[src/rtl/rx_byte_fifo.sv]
// rx_byte_fifo: receive-side first-word-fall-through byte buffer behind the
// UART receiver. Frame-error bytes are counted and discarded. Good bytes that
// arrive while the buffer is full and no pop happens are dropped and raise a
// sticky overflow flag.
module rx_byte_fifo #(
    parameter int unsigned DEPTH = 8,
    parameter int unsigned AW    = 3
) (
    input  logic          clk,
    input  logic          n_rst,
    input  logic [7:0]    rx_data,
    input  logic          rx_valid,
    input  logic          rx_err,
    input  logic          rd,
    input  logic          clr_ovf,
    output logic [7:0]    rd_data,
    output logic          rd_valid,
    output logic          full,
    output logic [AW:0]   count,
    output logic          overflow,
    output logic [7:0]    err_cnt,
    output logic [15:0]   byte_cnt
);

    localparam logic [AW:0]   LP_FULL    = (AW + 1)'(DEPTH);
    localparam logic [AW:0]   LP_CNT_ONE = {{AW{1'b0}}, 1'b1};
    localparam logic [AW-1:0] LP_PTR_ONE = {{(AW - 1){1'b0}}, 1'b1};

    logic [7:0]    r_mem [DEPTH];
    logic [AW-1:0] r_wp;
    logic [AW-1:0] r_rp;
    logic [AW:0]   r_count;
    logic          r_overflow;
    logic [7:0]    r_err_cnt;
    logic [15:0]   r_byte_cnt;

    logic w_good;
    logic w_bad;
    logic w_full;
    logic w_empty;
    logic w_we;
    logic w_re;
    logic w_drop;

    // Accept/drop decisions; a pop on a full buffer frees the slot the
    // incoming byte needs, so a simultaneous write is still accepted.
    always_comb begin
        w_good  = rx_valid & ~rx_err;
        w_bad   = rx_valid & rx_err;
        w_full  = (r_count == LP_FULL);
        w_empty = (r_count == '0);
        w_re    = rd & ~w_empty;
        w_we    = w_good & (~w_full | rd);
        w_drop  = w_good & w_full & ~rd;
    end

    // Storage array and the two wrapping pointers.
    always_ff @(posedge clk or negedge n_rst) begin
        if (!n_rst) begin
            r_mem <= '{default: '0};
            r_wp  <= '0;
            r_rp  <= '0;
        end else begin
            if (w_we) begin
                r_mem[r_wp] <= rx_data;
                r_wp        <= r_wp + LP_PTR_ONE;
            end
            if (w_re) begin
                r_rp <= r_rp + LP_PTR_ONE;
            end
        end
    end

    // Occupancy: moves only when exactly one of write/read is accepted.
    always_ff @(posedge clk or negedge n_rst) begin
        if (!n_rst) begin
            r_count <= '0;
        end else begin
            case ({w_we, w_re})
                2'b10:   r_count <= r_count + LP_CNT_ONE;
                2'b01:   r_count <= r_count - LP_CNT_ONE;
                default: r_count <= r_count;
            endcase
        end
    end

    // Sticky overflow (set beats clear), saturating error and wrapping byte counters.
    always_ff @(posedge clk or negedge n_rst) begin
        if (!n_rst) begin
            r_overflow <= 1'b0;
            r_err_cnt  <= '0;
            r_byte_cnt <= '0;
        end else begin
            if (w_drop) begin
                r_overflow <= 1'b1;
            end else if (clr_ovf) begin
                r_overflow <= 1'b0;
            end
            if (w_bad && (r_err_cnt != 8'hFF)) begin
                r_err_cnt <= r_err_cnt + 8'd1;
            end
            if (w_we) begin
                r_byte_cnt <= r_byte_cnt + 16'd1;
            end
        end
    end

    // Outputs come from registered state only.
    always_comb begin
        rd_data  = r_mem[r_rp];
        rd_valid = ~w_empty;
        full     = w_full;
        count    = r_count;
        overflow = r_overflow;
        err_cnt  = r_err_cnt;
        byte_cnt = r_byte_cnt;
    end

endmodule

[config.mk]
export PLATFORM = asap7
export DESIGN_NAME = rx_byte_fifo
export DESIGN_NICKNAME = d
export VERILOG_FILES = /design/src/rtl/rx_byte_fifo.sv
export SDC_FILE = /design/constraint.sdc
export NUM_CORES = 1
export LEC_CHECK = 0
export BUFFER_PORTS_ARGS = -buffer_cell BUFx2_ASAP7_75t_R
export CAP_MARGIN = 20
export CORE_UTILIZATION = 40
export CORNER = TC
export DETAILED_ROUTE_END_ITERATION = 16
export SLEW_MARGIN = 20
export SYNTH_ARGS = -nofsm -noshare
export SYNTH_HDL_FRONTEND = slang
export SYNTH_SLANG_ARGS = --single-unit
[constraint.sdc]
# times in ps, capacitances in fF
create_clock -name clk -period 260 [get_ports clk]
set_input_delay 26 -clock clk [delete_from_list [all_inputs] [get_ports clk]]
set_output_delay 26 -clock clk [all_outputs]
set_load 3 [all_outputs]
==> flow_summary_export.csv, run 1 <==
group,metric,value,unit
status,status,"complete, but fails checks",
status,violations,"setup timing",
final_layout,drive_above_1_share,33.59,%
sta,final.setup.worst_slack,-65.16,ps
final_layout,layout_commonest_cell,"INVx1",
floorplanning,rows,51,
sta,maxSlewViolCount,0,
floorplanning,dieArea,255.5,sq um
critical_path,end_kind,"output port",
critical_path,worst_ep_required_time,234,ps
critical_path,crit_fanout,7,
yosys,ys_warn_count,1,
floorplanning,die_h,15.98,um
clock_tree,insertion_delay,67,ps
sta,hold_violations,0,
sta,clock_skew,4.511,ps
yosys,postSynthAreaPerCell,0.1380,sq um
floorplanning,initial_core_util,40.77,%
critical_path,startpoint_type,"register",
pwr,p_leak,70.74,nW
sta,worst_slew_pin_slew,104.9,ps
routing,wl_per_cell,2.067,um
placement,portBuffers,52,
final_layout,fillers,1009,
sta,fin_crit,325.2,ps
clock_tree,clk_pin_slew,28,ps
global_routing,grt_max_degree,58,
hold_path,min_path_type,"input pin to register",
sta,max_freq,3.075,GHz
pwr,ir_worst_vdd,7.746,mV
final_layout,seqCellArea,37.53,sq um
placement,gp_congestion,0.5501,
final_layout,antenna_cells,0,
routing,vias,5937,
clock_tree,tritoncts,"built",
clock_tree,clockRootBuffer,"BUFx4",
final_layout,synthToLayoutAreaGrowth,27.34,%
placement,dpl.hpwl,1198,um
flow_run,cap_violations,0,
final_layout,multi_input_area,33.90,sq um
global_routing,globalRouteTotalUtil,8.367,%
yosys,synth_cell_types,30,
routing,dr.pass1.iters,4,
routing,antenna_left,0,
sta,finalSetupViolCount,65,
critical_path,critPathKind,"register to output port",
yosys,synth_seq_cells,99,
clock_tree,cts_buffer_depth,2,
global_routing,grt_pass1_wl,2780,um
floorplanning,coreArea,191.8,sq um
routing,wirelength,1829,um
placement,place_area,91.29,sq um
final_layout,finalInstanceArea,99.61,sq um
clock_tree,clock-sinks,99,
final_layout,most-common-layout-cells,"INVx1, DFFASRHQNx1, TIEHIx1, AO21x1, BUFx2",
routing,first_iter_violations,129,
pwr,powerDensity,25640,nW/um^2
global_routing,grt_pass1_vias,5520,
sta,finalSetupTns,-957.7,ps
floorplanning,io_pins,53,
global_routing,grt.overflow.total,0,
yosys,synth_area,78.22,sq um
floorplanning,die_width,15.98,um
final_layout,nets,793,
sta,slew_headroom,67.21,%
sta,rsz0062_at_grt,"true",
yosys,syn_inst,567,
clock_tree,numCtsBuffers,9,
clock_tree,htreeDepth,3,
yosys,yosysSeqAreaShare,47.98,%
sta,period_share,125.1,%
routing,drc,0,
routing,viasPerCell,6.708,
critical_path,cp.arrival,299,ps
==> routing by layer <==
metal | global-route usage [%] | up-vias | wire (um)
M3 | 17.65 | 358 | 932
M4 | 2.057 | 31 | 153
M6 | 0 | 0 | 0
M2 | 19.15 | 3330 | 713
M1 | - | 2218 | -
M5 | 1.789 | 0 | 29
M7 | 0 | - | 0
==> power by group <==
part           leakage [nW]  internal (mW)  switching [mW]
clock                  2.14          0.110           0.153
combinational          51.5          0.750           0.695
sequential             17.1          0.721           0.125
total                  70.7           1.58           0.973
==> logic make-up (layout without fill, tap and decap cells) <==
group,after synthesis,after routing,share of synthesized area (%)
AO/OA/AOI/OAI,135,135,17.56
XOR/XNOR,23,23,4.753
adder cells (fa/ha/maj),1,1,0.2610
buffers and inverters,141,259,9.189
flip-flops,99,99,47.98
other,1,99,0.05592
AND/OR/NAND/NOR,167,167,20.21
==> state kept, by name, summed over array words and instances (netlist names) <==
signal and count:
overflow 1, byte_cnt 16, r_mem 64, r_wp 3, count 4, r_rp 3
err_cnt 8
==> repair_timing <==
action,4_1_cts,5_1_grt
pin swaps,33,32
setup buffers,9,6
resized for setup,48,33
endpoints found under the hold margin,59,10
hold buffers,12,4
gates cloned,6,7
setup endpoints to repair,64,88
==> Yosys cell counts <==
cell | number | area share [%]
NAND2x2 | 3 | 0.56
AO211x2 | 1 | 0.30
AOI211x1 | 3 | 0.67
FAx1 | 1 | 0.26
AND3x1 | 28 | 3.1
NOR2x1 | 12 | 1.3
DFFASRHQNx1 | 99 | 48
AO21x1 | 62 | 6.9
BUFx3 | 2 | 0.22
OR2x2 | 2 | 0.22
OAI21x1 | 6 | 0.89
NAND2x1 | 27 | 3.0
XNOR2x2 | 21 | 4.3
OA21x2 | 34 | 4.4
AND3x2 | 1 | 0.13
OR4x1 | 29 | 3.8
AO32x1 | 3 | 0.45
OA211x2 | 25 | 3.7
AND3x4 | 1 | 0.26
OR5x1 | 4 | 0.60
XNOR2x1 | 2 | 0.45
AND5x1 | 1 | 0.15
OR3x1 | 30 | 3.4
BUFx2 | 32 | 3.0
AND2x2 | 11 | 1.2
TIEHIx1 | 1 | 0.056
AND4x1 | 17 | 2.2
NAND3x1 | 1 | 0.21
AOI21x1 | 1 | 0.15
INVx1 | 107 | 6.0
==> through the flow <==
step	total power, mW	utilization [%]	instances	setup WS, ps	hold WS [ps]
after global routing	2.641	51.92	885	-74.28	0.8577
after global placement	2.106	47.58	828	-8.232	27.90
after detailed placement	2.121	47.58	828	-14.53	28.14
after floorplan	1.830	-	665	-29.77	4.837
final	2.554	51.92	885	-65.16	5.399
after CTS	2.514	50.59	871	-68.07	0.07212
==> cell type report <==
class                           count  share of cell area (%)
Clock inverter                      3                  0.2488
Clock buffer                       13                   1.522
Sequential cell                    99                   37.68
Tap cell                          102                   2.986
Timing Repair Buffer              136                   14.36
Multi-Input combinational cell    326                   34.03
Tie cell                           99                   4.347
Inverter                          107                   4.830
==> worst paths after layout <==
check / start / end / slack (ps) / cells after the start
min in group asynchronous: n_rst / r_mem[24]$_DFFE_PN0P_ / 18 / 5
worst min-delay path: rd / count[3]$_DFFE_PN0P_ / 5 / 4
worst max register to register: count[1]$_DFFE_PN0P_ / count[2]$_DFFE_PN0P_ / -19 / 7
worst min register to register: err_cnt[7]$_DFFE_PN0P_ / err_cnt[7]$_DFFE_PN0P_ / 60 / 1
worst max-delay path: r_rp[1]$_DFFE_PN0P_ / rd_data[3] / -65 / 7
max in group asynchronous: n_rst / count[1]$_DFFE_PN0P_ / 194 / 5
==> critical path, cell delays in order (launching register included) <==
cell and delay [ps]:
DFFASRHQNx1 62, BUFx6f 25, BUFx16f 23, NAND2x1 9, OA211x2 35, AO21x1 25
OA21x2 28, BUFx6f 20
(Power assumes the default switching activity.)
==> run 2, diff against run 1 <==
- CAP_MARGIN: 20 -> default
- GPL_ROUTABILITY_DRIVEN: default -> 0
- PLACE_DENSITY_LB_ADDON: default -> 0.05
==> run 2 against run 1 <==
  * The run still ends with setup timing unresolved
  * Sequential share of layout area decreased by 0.32 points
  * Fmax fell by 0.86%
  * Sequential power up 0.9%
  * Count of clock-buffer cells in the layout fell by 1
  * Utilization increased by 0.44 points
  * Critical path depth unchanged
  * Final cell count rose by 1.0%
  * Critical path type unchanged
  * Largest cell class unchanged
==> flow_summary_export.csv, run 2 (synthesized netlist as in run 1, its figures left out) <==
group,metric,value,unit
final_layout,most-common-layout-cells,"INVx1, DFFASRHQNx1, TIEHIx1, AO21x1, BUFx2",
clock_tree,numCtsBuffers,9,
clock_tree,tritoncts,"built",
pwr,powerDensity,25620,nW/um^2
floorplanning,die_width,15.98,um
final_layout,layout_commonest_cell,"INVx1",
final_layout,regMostFlops,"r_mem",
routing,m3_length,891,um
routing,dr.pass1.iters,4,
sta,fin_crit,328.0,ps
routing,viasPerCell,6.642,
clock_tree,htreeDepth,3,
global_routing,globalRouteTotalUtil,8.625,%
floorplanning,rows,51,
sta,hold_violations,0,
global_routing,grt.overflow.total,0,
sta,finalSetupViolCount,76,
final_layout,drive_above_1_share,34.09,%
final_layout,fillers,1061,
pwr,p_leak,72.10,nW
sta,period_share,126.2,%
placement,portBuffers,52,
sta,max_freq,3.049,GHz
pwr,ir_worst_vdd,6.193,mV
clock_tree,clockRootBuffer,"BUFx4",
critical_path,critPathKind,"register to output port",
clock_tree,clk_pin_slew,32,ps
routing,first_iter_violations,152,
hold_path,min_path_type,"input pin to register",
status,violations,"setup timing",
clock_tree,clock-sinks,99,
sta,maxSlewViolCount,0,
floorplanning,io_pins,53,
sta,rsz0062_at_grt,"true",
sta,slew_headroom,59.80,%
critical_path,cp.arrival,302,ps
sta,whs,2.914,ps
sta,final.setup.worst_slack,-67.99,ps
routing,wirelength,1879,um
placement,dpl.hpwl,1253,um
routing,top_layer,"M5",
global_routing,grt_pass1_vias,5412,
final_layout,finalInstanceArea,100.5,sq um
floorplanning,initial_core_util,40.77,%
final_layout,largest_reg_flops,64,
sta,worst_slew_pin_slew,128.7,ps
global_routing,grt_pass1_wl,2842,um
critical_path,startpoint_type,"register",
final_layout,antenna_cells,0,
status,status,"complete, but fails checks",
placement,place_area,91.84,sq um
routing,wl_per_cell,2.102,um
routing,drc,0,
floorplanning,dieArea,255.5,sq um
flow_run,cap_violations,0,
floorplanning,die_h,15.98,um
routing,antenna_left,0,
sta,clock_skew,4.576,ps
floorplanning,coreArea,191.8,sq um
clock_tree,cts_buffer_depth,2,
routing,vias,5938,
critical_path,worst_ep_required_time,234,ps
routing,drt-m2-wl,793,um
critical_path,end_kind,"output port",
critical_path,crit_fanout,6,
global_routing,grt_max_degree,37,
clock_tree,insertion_delay,67,ps
routing,wl_m4,155,um
final_layout,synthToLayoutAreaGrowth,28.42,%
critical_path,r2r_slack,-18,ps
final_layout,nets,802,
run 2: final timing paths:
check | cells past startpoint | endpoint | startpoint
hold / removal | 3 | r_mem[28]$_DFFE_PN0P_ | rx_data[4]
setup reg to reg | 6 | count[2]$_DFFE_PN0P_ | count[1]$_DFFE_PN0P_
hold reg to reg | 1 | err_cnt[7]$_DFFE_PN0P_ | err_cnt[7]$_DFFE_PN0P_
setup / recovery | 7 | rd_data[1] | r_rp[0]$_DFFE_PN0P_
min in group asynchronous | 4 | r_mem[21]$_DFFE_PN0P_ | n_rst
max in group asynchronous | 4 | err_cnt[6]$_DFFE_PN0P_ | n_rst
run 2: metrics by stage:
| step | instances | TNS [ps] | power (mW) | setup slack (ps) | util [%] |
|---|---|---|---|---|---|
| after global placement | 833 | -19.63 | 2.148 | -10.68 | 47.87 |
| final | 894 | -1169 | 2.574 | -67.99 | 52.36 |
| after detailed placement | 833 | -90.15 | 2.153 | -15.03 | 47.87 |
| after CTS | 876 | -559.5 | 2.554 | -68.38 | 51.04 |
| after floorplan | 665 | -43.11 | 1.830 | -29.77 | - |
| after global routing | 894 | -1777 | 2.664 | -78.67 | 52.36 |
run 2: layer usage:
metal / vias to the layer above / GRT usage, %
M1: 2238 / -
M3: 349 / 16.43
M4: 37 / 2.223
M7: - / 0
M6: 0 / 0
M2: 3314 / 21.69
M5: 0 / 1.962
run 2: worst max-delay path, stage by stage (launching register included):
cell and delay, ps:
DFFASRHQNx1 67, BUFx6f 25, BUFx12f 19, NAND2x1 9
OA211x2 37, OR3x1 33, OA21x2 21, BUFx6f 18
run 2: area by class of cell:
type,count,area (sq um),share of cell area (%)
Clock buffer,12,1.531,1.524
Clock inverter,4,0.3499,0.3483
Inverter,107,4.782,4.761
Multi-Input combinational cell,327,34.04,33.89
Sequential cell,99,37.53,37.36
Tap cell,102,2.974,2.961
Tie cell,99,4.330,4.311
Timing Repair Buffer,144,14.92,14.85
run 2: what timing repair did:
action	CTS	global route
setup buffers	12	10
setup endpoints to repair	73	89
hold buffers	10	4
pin swaps	9	39
gates resized for setup	51	31
gates cloned	5	6
hold endpoints to repair	36	4
run 2: where the power goes:
part	total [mW]	switching (mW)	internal, mW	leakage, nW
clock	0.278	0.159	0.119	2.40
combinational	1.44	0.690	0.753	52.6
sequential	0.853	0.132	0.720	17.1
total	2.57	0.981	1.59	72.1
==> run 3, diff against run 2 <==
- ABC_AREA: default -> 1
- clock period: 260 -> 380 ps (I/O delays scaled with it)
==> run 3 against run 2 <==
  * The run ends with hold timing unresolved
  * Highest routed layer unchanged
  * Synthesized cell count down 7.2%
  * Global-route usage decreased by 1.5 points
  * Clock power is 39% lower
  * Critical path depth stayed put
  * Sequential share of layout area increased by 5.2 points
  * First-iteration DRC count fell by 43%
  * Sequential power down 34%
  * Clock skew rose by 0.22 ps
  * Critical endpoint is now rd_data[4]
  * Non-clock buffer count is 73 lower
  * Combinational power down 50%
  * Final cell count down 12%
==> flow_summary_export.csv, run 3 <==
group,metric,value,unit
yosys,ys.flop_type,"DFFASRHQNx1",
yosys,ys_top_cells_by_count,"DFFASRHQNx1, INVx1, NOR2x1",
pwr,ir_worst_vdd,3.537,mV
clock_tree,clockRootBuffer,"BUFx4",
global_routing,globalRouteTotalUtil,7.122,%
yosys,synth_area,76.63,sq um
yosys,synth_top_area_share,48.97,%
yosys,yosysSeqAreaShare,48.97,%
routing,antenna_left,0,
sta,finalSetupViolCount,0,
critical_path,worst_ep_required_time,342,ps
global_routing,grt_pass1_vias,4653,
sta,whs,-7.154,ps
critical_path,crit_fanout,19,
clock_tree,htreeDepth,3,
sta,worst_slew_pin_slew,240.4,ps
sta,clock_skew,4.795,ps
yosys,ys_warn_count,1,
floorplanning,die_h,15.84,um
final_layout,drive_above_1_share,26.24,%
floorplanning,die_width,15.84,um
critical_path,cp.arrival,326,ps
yosys,synth_seq_cells,99,
floorplanning,rows,50,
routing,drc,0,
clock_tree,clk_pin_slew,27,ps
sta,fin_crit,363.6,ps
final_layout,fillers,1008,
sta,maxSlewViolCount,0,
floorplanning,dieArea,250.9,sq um
yosys,synth_cell_types,30,
placement,dpl.hpwl,1013,um
hold_path,min_path_type,"input pin to async pin",
final_layout,regMostFlops,"r_mem",
sta,hold_violations,2,
critical_path,startpoint_type,"register",
yosys,synth.largest_area_cell,"DFFASRHQNx1",
critical_path,end_kind,"output port",
final_layout,antenna_cells,0,
flow_run,cap_violations,0,
global_routing,grt.overflow.total,0,
clock_tree,cts_buffer_depth,2,
yosys,async_flop_share,100.0,%
pwr,powerDensity,16410,nW/um^2
routing,wl_per_cell,1.790,um
final_layout,synthToLayoutAreaGrowth,15.03,%
sta,slew_headroom,24.88,%
final_layout,largest_reg_flops,64,
placement,portBuffers,52,
sta,rsz0062_at_grt,"false",
status,status,"complete, but fails checks",
final_layout,most-common-layout-cells,"DFFASRHQNx1, TIEHIx1, INVx1, NOR2x1, BUFx2",
clock_tree,clock-sinks,99,
floorplanning,initial_core_util,41.22,%
global_routing,grt_pass1_wl,2268,um
routing,vias,4869,
yosys,yosysMostFrequentCell,"DFFASRHQNx1",
routing,viasPerCell,6.195,
yosys,postSynthAreaPerCell,0.1457,sq um
routing,wirelength,1407,um
pwr,power,1.447,mW
floorplanning,coreArea,185.9,sq um
sta,finalSetupTns,0,ps
status,violations,"hold timing",
clock_tree,insertion_delay,66,ps
sta,period_share,95.68,%
final_layout,nets,698,
routing,first_iter_violations,86,
yosys,netlist_top_cells_area,"DFFASRHQNx1, NOR2x1, AO21x1, INVx1, XOR2x2",
routing,dr.pass1.iters,4,
clock_tree,tritoncts,"built",
clock_tree,numCtsBuffers,9,
sta,max_freq,2.751,GHz
global_routing,grt_max_degree,55,
critical_path,critPathKind,"register to output port",
pwr,p_leak,55.09,nW
yosys,syn_inst,526,
floorplanning,io_pins,53,
run 3: metal layers:
metal,track usage (%),up-vias,wire length (um)
M1,-,1873,-
M2,15.18,2786,544
M3,15.11,176,734
M4,2.496,34,93
M5,1.900,0,35
M6,0,0,0
M7,0,-,0
run 3: final cells by class:
cell class / count / area, sq um / area share, %
clock buffers: 13 / 1.473 / 1.671
repair buffers: 71 / 5.409 / 6.136
clock inverters: 1 / 0.08748 / 0.09924
tie cells: 99 / 4.330 / 4.912
well taps: 100 / 2.916 / 3.308
inverters: 95 / 4.228 / 4.797
flip-flops and latches: 99 / 37.53 / 42.57
multi-input cells: 308 / 32.18 / 36.50
run 3: final timing paths:
path / from / end / slack [ps] / depth (start not counted)
max: r_rp[0]$_DFFE_PN0P_ / rd_data[4] / 16 / 7
min: n_rst / r_mem[57]$_DFFE_PN0P_ / -7 / 2
max reg2reg: count[0]$_DFFE_PN0P_ / r_mem[37]$_DFFE_PN0P_ / 29 / 7
min reg2reg: err_cnt[6]$_DFFE_PN0P_ / err_cnt[6]$_DFFE_PN0P_ / 60 / 1
max in group asynchronous: n_rst / err_cnt[4]$_DFFE_PN0P_ / 244 / 3
min in group clk: rx_data[0] / r_mem[56]$_DFFE_PN0P_ / 11 / 3
run 3: cells by family (layout without fill, tap and decap cells):
group	after synthesis	in the layout	synth area share, %
other cells	1	99	0.05708
xor+xnor	25	25	5.232
simple gates	141	141	17.31
compound gates	141	141	19.10
buf+inv	118	180	9.056
fa+ha+maj	1	1	0.2664
flops	99	99	48.97
run 3: what timing repair did:
item	4_1_cts	5_1_grt
setup buffers	0	1
endpoints found under the hold margin	35	0
endpoints found under the setup margin	0	3
resized for setup	0	2
hold buffers	12	0
run 3: worst max-delay path: stages (launching register included):
cell	delay, ps
DFFASRHQNx1	65
BUFx3	41
AO21x1	31
AO21x1	23
OA211x2	37
NOR2x1	11
AO21x1	22
BUFx2	26
run 3: report_power, final:
part           internal (mW)  switching (mW)  total, mW
clock                 0.0713          0.0974      0.169
sequential             0.481          0.0820      0.563
combinational          0.342           0.373      0.715
total                  0.894           0.553       1.45
run 3: per-stage QoR:
stage | instance area, sq um | instances | worst slack [ps] | util [%] | hold slack, ps
5_1_grt | 88.15 | 786 | 1.185 | 47.42 | 6.147
3_5_place_dp | 85.56 | 759 | 33.73 | 46.02 | 50.81
6_report | 88.15 | 786 | 16.43 | 47.42 | -7.154
4_1_cts | 87.99 | 785 | 9.849 | 47.33 | 8.588
3_3_place_gp | 85.56 | 759 | 38.40 | 46.02 | 50.85
2_1_floorplan | 80.92 | 624 | 47.31 | - | 16.84
